## config.mk

```make
export PLATFORM = ihp-sg13g2
export DESIGN_NAME = y86_pc_sequencer
export DESIGN_NICKNAME = d
export VERILOG_FILES = /design/src/rtl/y86_pc_sequencer.sv
export SDC_FILE = /design/constraint.sdc
export NUM_CORES = 1
export LEC_CHECK = 0
export ABC_CLOCK_PERIOD_IN_PS = 2700
export BUFFER_PORTS_ARGS = -buffer_cell sg13g2_buf_4
export CAP_MARGIN = 20
export CELL_PAD_IN_SITES_DETAIL_PLACEMENT = 0
export CELL_PAD_IN_SITES_GLOBAL_PLACEMENT = 2
export CORE_ASPECT_RATIO = 0.75
export CORE_MARGIN = 20
export CORE_UTILIZATION = 40
export DETAILED_ROUTE_END_ITERATION = 8
export GPL_TIMING_DRIVEN = 0
export PLACE_DENSITY = 0.88
export SLEW_MARGIN = 20
export SYNTH_ARGS = -nofsm -noshare
export SYNTH_HDL_FRONTEND = slang
export SYNTH_SLANG_ARGS = --single-unit
```

## constraint.sdc

```tcl
create_clock -name clock -period 2.7 [get_ports clock]
set_input_delay 0.27 -clock clock [delete_from_list [all_inputs] [get_ports clock]]
set_output_delay 0.27 -clock clock [all_outputs]
set_load 0.02 [all_outputs]
```

## src/rtl/y86_pc_sequencer.sv

```systemverilog
// Y86 next-PC sequencer: sequential advance, jumps, call/ret via a return-address stack, halt/error states.
// Optional retired-instruction counter enabled by defining PC_RETIRED_COUNT_EN.
module y86_pc_sequencer #(
    parameter int                ADDR_W    = 16,
    parameter logic [ADDR_W-1:0] RESET_PC  = '0,
    parameter int                RAS_DEPTH = 4,
    parameter int                COUNT_W   = 32
) (
    input  logic                               clock,
    input  logic                               reset,
    input  logic [3:0]                         icode_input,
    input  logic [ADDR_W-1:0]                  valC_input,
    input  logic                               cond_true,
    input  logic                               instr_valid,
    input  logic                               stall,
    output logic [ADDR_W-1:0]                  pc,
    output logic [1:0]                         status,
    output logic [$clog2(RAS_DEPTH+1)-1:0]     ras_depth
`ifdef PC_RETIRED_COUNT_EN
    ,
    output logic [COUNT_W-1:0]                 retired_count
`endif
);

    localparam int DW = $clog2(RAS_DEPTH + 1);
    localparam int IW = (RAS_DEPTH > 1) ? $clog2(RAS_DEPTH) : 1;
    localparam logic [DW-1:0] RAS_FULL = DW'(RAS_DEPTH);

    if (RAS_DEPTH < 1 || COUNT_W < 1) begin : g_param_check
        $error("y86_pc_sequencer: RAS_DEPTH and COUNT_W must be at least 1");
    end

    // The state encoding doubles as the status code, so ERROR is split by cause.
    typedef enum logic [1:0] {
        ST_RUN = 2'b00,
        ST_HLT = 2'b01,
        ST_INS = 2'b10,
        ST_STK = 2'b11
    } state_t;

    state_t            state_q, state_d;
    logic [ADDR_W-1:0] pc_q, pc_d;
    logic [DW-1:0]     depth_q, depth_d;
    logic [ADDR_W-1:0] ras_mem [2**IW];
    logic [ADDR_W-1:0] pc_seq;
    logic [ADDR_W-1:0] ras_top;
    logic [IW-1:0]     push_idx;
    logic [IW-1:0]     pop_idx;
    logic              accept;
    logic              push;

    function automatic logic [3:0] instr_len(input logic [3:0] ic);
        case (ic)
            4'h3, 4'h4, 4'h5:       return 4'd10;
            4'h7, 4'h8:             return 4'd9;
            4'h2, 4'h6, 4'hA, 4'hB: return 4'd2;
            default:                return 4'd1;
        endcase
    endfunction

    assign accept   = (state_q == ST_RUN) && instr_valid && !stall;
    assign pc_seq   = pc_q + ADDR_W'(instr_len(icode_input));
    assign push_idx = IW'(depth_q);
    assign pop_idx  = IW'(depth_q - DW'(1));
    assign ras_top  = ras_mem[pop_idx];

    // NOTE: every output of this block gets a default first so no path leaves one unassigned (no latches).
    always_comb begin
        state_d = state_q;
        pc_d    = pc_q;
        depth_d = depth_q;
        push    = 1'b0;
        if (accept) begin
            case (icode_input)
                4'h0: state_d = ST_HLT;
                4'h1, 4'h2, 4'h3, 4'h4, 4'h5, 4'h6, 4'hA, 4'hB: pc_d = pc_seq;
                4'h7: pc_d = cond_true ? valC_input : pc_seq;
                4'h8: begin
                    if (depth_q < RAS_FULL) begin
                        push    = 1'b1;
                        pc_d    = valC_input;
                        depth_d = depth_q + DW'(1);
                    end else begin
                        state_d = ST_STK;
                    end
                end
                4'h9: begin
                    if (depth_q != '0) begin
                        pc_d    = ras_top;
                        depth_d = depth_q - DW'(1);
                    end else begin
                        state_d = ST_STK;
                    end
                end
                default: state_d = ST_INS;
            endcase
        end
    end

    // NOTE: sequential state uses non-blocking assignments so all registers sample pre-edge values.
    always_ff @(posedge clock or negedge reset) begin
        if (!reset) begin
            state_q <= ST_RUN;
            pc_q    <= RESET_PC;
            depth_q <= '0;
        end else begin
            state_q <= state_d;
            pc_q    <= pc_d;
            depth_q <= depth_d;
        end
    end

    // NOTE: the stack storage has no reset; ras_depth alone defines which entries are meaningful.
    always_ff @(posedge clock) begin
        if (push) begin
            ras_mem[push_idx] <= pc_seq;
        end
    end

`ifdef PC_RETIRED_COUNT_EN
    logic [COUNT_W-1:0] count_q;

    always_ff @(posedge clock or negedge reset) begin
        if (!reset) begin
            count_q <= '0;
        end else if (accept && (state_d == ST_RUN || state_d == ST_HLT)) begin
            count_q <= count_q + COUNT_W'(1);
        end
    end

    assign retired_count = count_q;
`endif

    assign pc        = pc_q;
    assign status    = state_q;
    assign ras_depth = depth_q;

endmodule

```

# Word level (Yosys, flattened, before mapping)
# Memories as Yosys holds them, arrays and structs flattened.
# Index checks and enable logic that the tools add are counted.
# totals
regBits	21
mem_bits_rw	64
mem_bits_ro	48
in_bits	25
out_inout_bits	21
elab_cells	53
n_memories	2
# mem_list
memory	depth	width	read_ports	rd_ports_with_merged_regs	write_ports	line_no	rtl
ras_mem	4	16	1	0	1	44	logic [ADDR_W-1:0] ras_mem [2**IW];
(name not given)	16	3	1	0	0	53	case (ic)
# classes
addsub	3
n_lt_le_gt_ge	1
eq_ne	15
mux	15
bitwise	1
n_reduce_logical	13
# ops
operator	count
case mux 16 bit (4 select lines)	1
two-way mux 16 bit	3
adder 16 x 4 -> 16 bit	1
== test 4 x 3 -> 1 bit (second input constant)	4
== test 4 bit (second input constant)	4
AND reduction 4 bit	3
OR reduction 9 bit	1
== test 4 x 2 -> 1 bit (second input constant)	2
inequality test 2 bit (second input constant)	4
case mux 2 bit (4 select lines)	1
OR reduction 8 bit	1
two-way mux 3 bit	2
case mux 3 bit (2 select lines)	1
two-way mux 1 bit	5
== test 4 x 1 -> 1 bit (second input constant)	1
zero test 4 bit	1
two-way mux 2 bit	2
nonzero test 4 bit	1
adder 3 x 1 -> 3 bit (second input constant)	1
< comparator 3 bit (second input constant)	1
nonzero test 3 bit	1
subtractor 3 x 1 -> 3 bit (second input constant)	1
logical AND 1 bit	2
zero test 2 bit	1
3 further kinds	3

# Longest topological paths before layout
# Gate-level depths: netlist of run 1.
# logic_depth
ltp_word	6
ltp_mapped	10
mapped_depth_nobuf	7

# Least setup slack after synthesis of run 1
# OpenSTA, ideal clock, no wires.
# synth_timing
kind	input to register
startpoint	in icode_input[3]
endpoint	mem ras_mem[1][15]
setup_time_ns	0.119
arrival_ns	1.377
t_required_ns	2.581
setup_slack_ns	1.204
stages	9
path_buffers	2
cell_sequence	buf_16 > nor2b_2 > a21oi_2 > o21ai_1 > a21oi_2 > or4_1 > buf_4 > or4_1 > nand3_1
# synth_between
elab_chain_len	5
word_cells_on_any_way	7
# synth_lines
element	line_no	rtl
start: declaration	11	input logic [3:0] icode_input,
parallel branches: the longest is 5 deep, another holds adder 16 x 4 -> 16 bit	-	
end: declaration	44	
# Parallel ways; which one is timed is not known.

# Final worst setup path of run 1
# layout_timing
startpoint	reg depth_q[1] (netlist: ras_depth[1])
endpoint	reg pc_q[13] (netlist: pc[13])
# layout_between
elab_chain_len	4
word_cells_on_any_way	9
# layout_lines
element	line_no	rtl
start: declaration	43	logic [DW-1:0] depth_q, depth_d;
start signal: assignment	109	depth_q <= depth_d;
subtractor 3 x 1 -> 3 bit	-	
memory (4 x 16 bit)	-	
two-way mux 16 bit	88	if (depth_q != '0) begin
case mux 16 bit (4 select lines)	74	case (icode_input)
end signal: assignment	108	pc_q <= pc_d;
end: declaration	42	logic [ADDR_W-1:0] pc_q, pc_d;
# Parallel ways exist; a longest one is shown, timed or not. The select of a mux whose other input is x is not followed.
# A chain may end at the register's enable or synchronous reset.

==> results of run 1 <==
-- logic make-up (layout without fill, tap and decap cells) --
family	Yosys count	in the layout
flops	85	85
simple gates	196	196
mux	20	20
buf+inv	63	163
compound gates	132	132
other cells	1	64
xor+xnor	16	16
-- sequential cells by signal, summed over array words and instances, names as in the netlist --
signal and flops:
ras_depth 3, status 2, ras_mem 64, pc 16
-- how the worst min path moves through the flow --
stage | start | end | slack, ns
final | icode_input[3] | status[1] | 0.17
after global routing | icode_input[3] | status[1] | 0.16
after CTS | icode_input[3] | status[1] | 0.15
after detailed placement | ras_mem[0][8] | ras_mem[0][8] | 0.28
after global placement | ras_mem[2][3] | ras_mem[2][3] | 0.27
after floorplan | ras_mem[0][1] | ras_mem[0][1] | 0.26
-- Yosys cell counts (6+ instances only) --
cell and n:
a21oi_1 17, a221oi_1 6, a22oi_1 14, and2_1 6, buf_1 26, buf_2 16
dfrbpq_1 85, inv_1 15, mux4_1 16, nand2_1 84, nand2b_1 6, nand3_1 16
nand3b_1 6, nand4_1 7, nor2_1 25, nor3_1 14, nor4_1 6, o21ai_1 88
or4_1 6, xnor2_1 13
-- final cells by class --
cell class	instances	area (µm²)	share of cell area (%)
Clock buffer	17	749.3	6.972
Clock inverter	11	59.88	0.5571
Sequential cell	85	4164	38.74
Timing Repair Buffer	72	834.6	7.765
Multi-Input combinational cell	364	3925	36.51
Tie cell	64	464.5	4.321
Buffer	48	469.9	4.372
Inverter	15	81.65	0.7596
-- power by group through the flow --
stage	clock network (mW)	logic [mW]	registers, mW
finish	1.32	0.0877	1.69
global route	1.38	0.0967	1.69
floorplan	0	0.0453	1.71
detailed placement	0	0.0859	1.71
CTS	1.33	0.0861	1.69
global placement	0	0.0809	1.71
-- routing by layer --
layer,share of wire [%],up-vias
Metal4,3.6,2
Metal1,-,2135
Metal2,48,1935
Metal5,0.024,-
Metal3,48,99
-- through the flow --
| stage | power, mW | hold slack, ns | cells |
|---|---|---|---|
| 6_report | 3.103 | 0.1713 | 676 |
| 5_1_grt | 3.166 | 0.1594 | 676 |
| 4_1_cts | 3.113 | 0.1534 | 676 |
| 3_5_place_dp | 1.795 | 0.2756 | 648 |
| 3_3_place_gp | 1.790 | 0.2714 | 619 |
| 2_1_floorplan | 1.754 | 0.2622 | 576 |
-- critical path, cell delays in order (launching register included) --
cell,delay [ns]
dfrbpq_1,0.18
buf_1,0.18
buf_1,0.23
buf_1,0.40
mux4_1,0.39
a22oi_1,0.12
nor2_1,0.06
a21oi_1,0.08
nand3_1,0.08
==> key figures, run 1 <==
CTS
  – CTS Root Buffer Type: buf_8
  – CTS tree: built
  – Worst skew pair latency: 0.29 ns
  – Total clock buffers created by CTS: 17
  – Setup bufs post-CTS: 0
  – Worst-path clk slew: 0.03 ns
  – H-tree depth: 4
  – Clk buf depth: 2
  – # resized after CTS: 0
  – Hold buffers post-CTS: 0
  – Clock sink count: 85

Route
  – Routed len/inst: 31.28 µm
  – Detailed Route WL: 21,150 µm
  – Detailed Route Iter0 Violations: 258
  – Drc violations: 0
  – TritonRoute pass-1 iters: 4
  – WL Metal2: 10,150 µm
  – Metal4 Wirelength: 771 µm
  – Vias per inst: 6.170
  – Via Count: 4,171
  – Metal3 routed WL: 10,220 µm
  – Antenna-violating nets left: 0

STA
  – Slew headroom: 82.92%
  – Highest clock rate: 542.1 MHz
  – Fin. Hold Viols: 0
  – PnR worst setup slack: 0.8553 ns
  – Final Cycle Share: 68.32%
  – RSZ-0062 raised after global routing: false
  – Final number of setup-violating endpoints: 0
  – Setup TNS: 0 ns
  – Final slew viol count: 0
  – Max-fanout violation count: 1
  – Max Clock Skew: 0.006486 ns
  – Minimum clock period: 1.845 ns
  – Slew @ Worst Pin: 0.4284 ns

Power
  – Switching share of total power: 15.36%
  – Seq pwr share: 54.6%
  – Sw Pwr: 476.7 µW
  – Clk pwr share: 42.6%
  – Cell-internal power: 2.625 mW
  – Power per Cell Area: 288.7 nW/µm²
  – Max IR drop VDD: 9.013 mV
  – Gate power share: 2.8%
  – Cell leakage power: 668.6 nW

Synthesis
  – Mean post-synth cell area: 16.86 µm²
  – Largest family of logic cells by synthesized area: simple AND/OR/NAND/NOR gates
  – Simple-Gate Fraction of Synth Area: 19.91%
  – Ys flop type: dfrbpq_1
  – Mapped cell area: 8647 µm²
  – Area leader, netlist: dfrbpq_1
  – Top cell type's share of synthesized area: 48.16%
  – Synth Instances: 513
  – Mux contribution to synthesized area: 7.890%
  – Seq cells post-synth: 85
  – Area contributors post-synth: dfrbpq_1, o21ai_1, mux4_1, nand2_1, buf_1
  – Post-synthesis compound-gate area fraction: 14.89%
  – Distinct cell type count after synthesis: 37
  – Number of synthesis warnings: 1
  – Sequential cell area fraction in the yosys report: 48.16%
  – XOR/XNOR Fraction of Synth Area: 2.686%

Critical path
  – Critical Path RT: 2.87 ns
  – Reg2reg setup slack: 0.86 ns
  – Worst R2R Start: ras_depth[1]
  – Crit path launch: ras_depth[1]
  – CP max FO: 8
  – FF-to-FF path depth: 8
  – WS Path Type: reg -> reg
  – Critical path data arrival time: 2.01 ns
  – Crit end category: flip-flop
  – Crit path to: pc[13]
  – Reg2reg end: pc[13]
  – Startpoint types: flip-flop

Cells and area
  – Number of antenna diodes: 0
  – Most frequent cells in the layout: o21ai_1, dfrbpq_1, nand2_1
  – # fillers: 1,166
  – Commonest non-fill, non-tap cell in the layout: o21ai_1
  – Area growth, synth to finish: 24.30%
  – Post-route cell area: 10,750 µm²
  – Nets: 692
  – Layout cell share with drive strength beyond 1: 14.20%
  – Post-layout util: 52.44%

Outcome
  – Failing checks: max-fanout violations
  – Status: finished, violations left

GRT
  – GRT Resource Usage Total: 8.233%
  – Initial antenna violation count: 0
  – Metal2 Track Usage GR: 19.25%
  – First-pass GRT wire length: 32,430 µm
  – Vias in the first global route: 4,405
  – Remaining global-route overflow: 0
  – Grt peak-use layer: Metal2
  – Global routing usage on Metal4: 0.2533%
  – Grt Metal3 use: 14.01%
  – Pin count of the biggest net entering global routing: 17

Placed design
  – Pre-CTS WS: 0.7961 ns
  – Placed inst area: 9939 µm²
  – Final RePlAce weighted congestion: 0.5189
  – Dpl hpwl: 16,580 µm
  – Port bufs: 43

Die
  – Tap cells: 0
  – Die Y: 167.3 µm
  – Ports: 46
  – Core Region: 20,500 µm²
  – Starting Density: 42.19%
  – Die area: 35,100 µm²
  – Num rows: 32
  – Die width: 209.8 µm

Min path
  – Hold Path Class: in -> reg
  – Hold path depth: 3

Flow run
  – Maxcap violations: 0
Note: power is estimated with default switching activity, not from simulation.
==> run 2: changes to the inputs <==
- ABC_CLOCK_PERIOD_IN_PS: 2700 -> 1890
- clock period: 2.7 -> 1.89 ns (I/O delays scaled with it)
==> run 2 against run 1 <==
  * The flow still finishes with violations (max-fanout violations)
  * Combinational power rose by 44%
  * First-iteration DRC count down 7.0%
  * Die area stayed put
  * Global-route usage unchanged
  * Hold slack got worse by 0.081 ns
  * Final area hardly changed
  * Fmax rose by 7.9%
  * Largest cell class unchanged
  * Largest power group unchanged
==> key figures, run 2 (synthesis gave the netlist of run 1 again) <==
Outcome
  – Status: finished, violations left
  – Failing checks: max-fanout violations

STA
  – Highest clock rate: 584.7 MHz (+7.9%)
  – Fin. Hold Viols: 0 (unchanged)
  – RSZ-0062 raised after global routing: false
  – Minimum clock period: 1.710 ns (-0.1344 ns)
  – Slew headroom: 84.29% (+1.4 points)
  – Slew @ Worst Pin: 0.3939 ns (-0.03444 ns)
  – Max Clock Skew: 0.006021 ns (-0.0004649 ns)
  – Final slew viol count: 0 (unchanged)
  – Final number of setup-violating endpoints: 0 (unchanged)
  – Max-fanout violation count: 1 (unchanged)
  – Final Cycle Share: 90.49% (+22 points)
  – Setup TNS: 0 ns (unchanged)

Critical path
  – WS Path Type: reg -> reg
  – Critical path data arrival time: 1.87 ns (-0.14 ns)
  – Startpoint types: flip-flop
  – Crit-path cells: buf_1, buf_1, nor3_2, nand4_1, nand3_1, buf_1, buf_2, buf_1, nor2_1, a21oi_1, nand3_1
  – CP most frequent cell: buf_1
  – Critical Path RT: 2.05 ns (-0.82 ns)
  – Crit end category: flip-flop
  – CP max FO: 8 (unchanged)
  – Critical-path top delay cell: buf_1
  – CP max stage delay: 0.22 ns (-0.18 ns)
  – CP Buf/Inv Count: 5 (+2)
  – CP delay by family, top: buffers and inverters

Route
  – Detailed Route Iter0 Violations: 240 (-7.0%)
  – Via Count: 4,189 (+0.43%)
  – TritonRoute pass-1 iters: 4 (unchanged)
  – Routed len/inst: 31.38 µm (+0.32%)
  – Vias per inst: 6.197 (+0.43%)
  – Antenna-violating nets left: 0 (unchanged)
  – Detailed Route WL: 21,220 µm (+0.32%)
  – Drc violations: 0 (unchanged)

CTS
  – H-tree depth: 4 (unchanged)
  – Setup bufs post-CTS: 0 (unchanged)
  – Hold buffers post-CTS: 0 (unchanged)
  – Worst-path clk slew: 0.03 ns (about the same)
  – CTS Root Buffer Type: buf_8
  – CTS tree: built
  – Total clock buffers created by CTS: 17 (unchanged)
  – Worst skew pair latency: 0.29 ns (about the same)
  – Clock sink count: 85 (unchanged)
  – Clk buf depth: 2 (unchanged)

GRT
  – Pin count of the biggest net entering global routing: 17 (unchanged)
  – Initial antenna violation count: 0 (unchanged)
  – First-pass GRT wire length: 32,430 µm (unchanged)
  – Remaining global-route overflow: 0 (unchanged)
  – Vias in the first global route: 4,405 (unchanged)
  – GRT Resource Usage Total: 8.233% (unchanged)

Die
  – Num rows: 32 (unchanged)
  – Ports: 46 (unchanged)
  – Die width: 209.8 µm (unchanged)
  – Tap cells: 0 (unchanged)
  – Die area: 35,100 µm² (unchanged)
  – Starting Density: 42.19% (unchanged)
  – Die Y: 167.3 µm (unchanged)
  – Core Region: 20,500 µm² (unchanged)

Placed design
  – Dpl hpwl: 16,580 µm (unchanged)
  – Final RePlAce weighted congestion: 0.5189 (unchanged)
  – Port bufs: 43 (unchanged)
  – Placed inst area: 9939 µm² (unchanged)

Cells and area
  – Max reg flops: 64 (unchanged)
  – Most frequent cells in the layout: o21ai_1, dfrbpq_1, nand2_1
  – Area growth, synth to finish: 24.40% (about the same)
  – Number of antenna diodes: 0 (unchanged)
  – # fillers: 1,165 (-0.086%)
  – Nets: 692 (unchanged)
  – Layout cell share with drive strength beyond 1: 14.50% (+0.30 points)
  – Post-route cell area: 10,760 µm² (about the same)
  – Commonest non-fill, non-tap cell in the layout: o21ai_1
  – Reg with most FFs: ras_mem

Power
  – Cell leakage power: 668.4 nW (about the same)
  – Max IR drop VDD: 12.90 mV (+43%)
  – Power per Cell Area: 412.2 nW/µm² (+43%)

Flow run
  – Maxcap violations: 0 (unchanged)

Min path
  – Hold Path Class: in -> reg
==> run 2: worst paths after layout <==
path | startpoint | slack [ns] | end | cells after the start
worst max-delay path | ras_depth[2] | 0.18 | pc[15] | 11
worst min register to register | ras_mem[2][5] | 0.28 | ras_mem[2][5] | 2
min in group asynchronous | reset | 0.34 | pc[14] | 2
worst max register to register | ras_depth[2] | 0.18 | pc[15] | 11
worst min-delay path | icode_input[3] | 0.09 | status[1] | 3
max in group asynchronous | reset | 1.21 | pc[15] | 3
==> run 2: cell type report <==
cell class	instances	area, µm²	area share (%)
Timing Repair Buffer	72	836.4	7.775
Tie cell	64	464.5	4.318
Clock buffer	17	749.3	6.966
Inverter	15	81.65	0.7590
Sequential cell	85	4164	38.71
Clock inverter	11	59.88	0.5566
Multi-Input combinational cell	364	3932	36.55
Buffer	48	469.9	4.368
==> run 2: worst register-to-register path, stage delays in order, from the launching register on <==
cell      delay, ns
dfrbpq_1       0.18
buf_1          0.09
buf_1          0.15
nor3_2         0.15
nand4_1        0.14
nand3_1        0.07
buf_1          0.18
buf_2          0.16
buf_1          0.22
nor2_1         0.08
a21oi_1        0.08
nand3_1        0.09
==> run 2: through the flow <==
stage               setup slack [ns]  power (mW)  cells  hold slack (ns)  util (%)
global placement              0.1127       2.556    619           0.2714     47.47
floorplan                     0.4659       2.506    576           0.2622         -
finish                        0.1798       4.434    676          0.09047     52.49
CTS                          0.04487       4.447    676          0.07239     52.44
detailed placement           0.06713       2.564    648           0.2756     48.50
global route                 0.01336       4.523    676          0.07840     52.49
==> run 2: power by group <==
group	total [mW]	internal (mW)	switching, mW
Clock	1.89	1.28	0.606
Sequential	2.42	2.42	0
Combinational	0.126	0.0488	0.0771
==> run 2: metal layers <==
metal / global-route usage (%) / wire (µm) / vias up
Metal4: 0.2533 / 665 / 4
Metal1: - / - / 2136
Metal3: 14.01 / 10230 / 105
Metal5: 0 / 11 / -
Metal2: 19.25 / 10310 / 1944
==> run 2: timing repair <==
item | 4_1_cts | 5_1_grt
resized for setup | 0 | 2
setup endpoints to repair | 0 | 12
endpoints found under the hold margin | 0 | 0
==> run 3: changes to the inputs <==
- BUFFER_PORTS_ARGS: -buffer_cell sg13g2_buf_4 -> not set
- DONT_BUFFER_PORTS: not set -> 1
- PLACE_DENSITY: 0.88 -> 0.84
==> run 3 against run 2 <==
  * The run still ends with max-fanout violations unresolved
  * Via count down 4.1%
  * Highest routed layer is now Metal4
  * Largest cell class unchanged
  * Flip-flop and latch count unchanged
  * Cell count down 6.2%
==> key figures, run 3 (synthesis gave the netlist of run 1 again) <==
Outcome
  – Status: finished, violations left
  – Failing checks: max-fanout violations

Critical path
  – CP Depth: 11 (unchanged)
  – CP most frequent cell: buf_1
  – Startpoint types: flip-flop
  – CP max FO: 8 (unchanged)
  – Critical path data arrival time: 2.00 ns (+0.13 ns)
  – CP delay by family, top: buffers and inverters
  – CP Buf/Inv Count: 5 (unchanged)
  – Critical-path top delay cell: dfrbpq_1
  – Crit end category: flip-flop
  – Critical Path RT: 2.07 ns (+0.02 ns)
  – Crit-path cells: buf_1, buf_1, nor3_1, nand4_1, nand3_1, buf_1, buf_2, buf_1, nor2_1, a21oi_1, nand3_1
  – CP max stage delay: 0.22 ns (about the same)
  – FF-to-FF path depth: 11 (unchanged)
  – WS Path Type: reg -> reg

Die
  – Starting Density: 42.19% (unchanged)
  – Num rows: 32 (unchanged)
  – Die area: 35,100 µm² (unchanged)
  – Ports: 46 (unchanged)
  – Die Y: 167.3 µm (unchanged)
  – Die width: 209.8 µm (unchanged)
  – Core Region: 20,500 µm² (unchanged)
  – Tap cells: 0 (unchanged)

CTS
  – Worst-path clk slew: 0.03 ns (about the same)
  – CTS Root Buffer Type: buf_8
  – H-tree depth: 4 (unchanged)
  – Clock sink count: 85 (unchanged)
  – Worst skew pair latency: 0.31 ns (+0.02 ns)
  – Clk buf depth: 2 (unchanged)
  – Total clock buffers created by CTS: 17 (unchanged)
  – CTS tree: built

GRT
  – Remaining global-route overflow: 0 (unchanged)
  – First-pass GRT wire length: 32,570 µm (+0.42%)
  – Vias in the first global route: 4,304 (-2.3%)
  – Initial antenna violation count: 0 (unchanged)
  – GRT Resource Usage Total: 8.501% (+0.27 points)
  – Pin count of the biggest net entering global routing: 17 (unchanged)

Placed design
  – Final RePlAce weighted congestion: 0.5106 (-1.6%)
  – Dpl hpwl: 17,040 µm (+2.8%)
  – Port bufs: 0 (-100%)

STA
  – Fin. Hold Viols: 0 (unchanged)
  – Highest clock rate: 549.8 MHz (-6.0%)
  – Slew headroom: 85.50% (+1.2 points)
  – RSZ-0062 raised after global routing: true
  – Setup TNS: 0 ns (unchanged)
  – Hold slack: 0.03792 ns (-0.05255 ns)
  – Final Cycle Share: 96.23% (+5.7 points)
  – Max-fanout violation count: 2 (+1)
  – Slew @ Worst Pin: 0.3636 ns (-0.03033 ns)
  – Final slew viol count: 0 (unchanged)
  – Max Clock Skew: 0.01602 ns (+0.009999 ns)
  – Minimum clock period: 1.819 ns (+0.1085 ns)
  – Final number of setup-violating endpoints: 0 (unchanged)

Min path
  – Hold path depth: 2 (-1)
  – Hold Path Class: in -> reg

Cells and area
  – Area growth, synth to finish: 17.65%
  – Nets: 650 (-6.1%)
  – Commonest non-fill, non-tap cell in the layout: o21ai_1
  – Layout cell share with drive strength beyond 1: 8.833% (-5.7 points)
  – Most frequent cells in the layout: o21ai_1, dfrbpq_1, nand2_1
  – Post-layout util: 49.64% (-2.9 points)
  – Max reg flops: 64 (unchanged)
  – Number of antenna diodes: 0 (unchanged)
  – Reg with most FFs: ras_mem

Route
  – Routed len/inst: 33.89 µm (+8.0%)
  – Metal4 Wirelength: 232 µm (-65%)
  – Detailed Route Iter0 Violations: 217 (-9.6%)
  – Vias per inst: 6.336 (+2.2%)
  – WL Metal2: 9984 µm (-3.1%)
  – TritonRoute pass-1 iters: 4 (unchanged)
  – Drc violations: 0 (unchanged)
  – Detailed Route WL: 21,490 µm (+1.3%)
  – Via Count: 4,017 (-4.1%)
  – Metal3 routed WL: 11,270 µm (+10%)
  – Antenna-violating nets left: 0 (unchanged)

Flow run
  – Maxcap violations: 0 (unchanged)

Power
  – Power per Cell Area: 433.3 nW/µm² (+5.1%)
  – Final Power: 4.408 mW (-0.59%)
  – Cell leakage power: 693.4 nW (+3.8%)
  – Max IR drop VDD: 8.299 mV (-36%)
## run 3: power breakdown
group	internal [mW]	switching [mW]	total [mW]
clock network	1.28	0.605	1.89
logic	0.0312	0.0688	0.100
registers	2.42	0	2.42
total	3.73	0.673	4.41
## run 3: area by class of cell
type                            instances  area, µm²
Multi-Input combinational cell        364       3925
Fill cell                            1210      10320
Inverter                               15      81.65
Buffer                                 48      469.9
Clock buffer                           17      749.3
Tie cell                               64      464.5
Clock inverter                         11      59.88
Sequential cell                        85       4164
Timing Repair Buffer                   30      259.5
## run 3: what timing repair did
| action | in CTS | in global routing |
|---|---|---|
| endpoints found under the setup margin | 3 | 34 |
| resized for setup | 1 | 2 |
| hold endpoints to repair | 8 | 10 |
| setup buffers | 0 | 0 |
| hold buffers | 2 | 2 |
## run 3: routing by layer
metal	up-vias	global-route usage (%)	part of all wire, %
Metal1	2052	-	-
Metal2	1909	18.35	46
Metal3	56	15.83	52
Metal4	0	0	1.1
Metal5	-	0	0
## run 3: path summary, 6_finish.rpt
| path | to | from | slack, ns |
|---|---|---|---|
| worst max-delay path | pc[12] | ras_depth[2] | 0.07 |
| worst min-delay path | status[1] | icode_input[2] | 0.04 |
| worst max register to register | pc[12] | ras_depth[2] | 0.07 |
| worst min register to register | ras_mem[0][12] | ras_mem[0][12] | 0.29 |
| max in group asynchronous | pc[12] | reset | 1.18 |
| min in group asynchronous | pc[3] | reset | 0.38 |
## run 3: metrics by stage
stage / setup slack, ns / instance area, µm² / cells
after global placement: 0.1065 / 9105 / 576
after floorplan: 0.4659 / 9105 / 576
after global routing: -0.07365 / 10170 / 634
final: 0.07124 / 10170 / 634
after CTS: 0.06107 / 10140 / 632
after detailed placement: -0.02617 / 9293 / 602
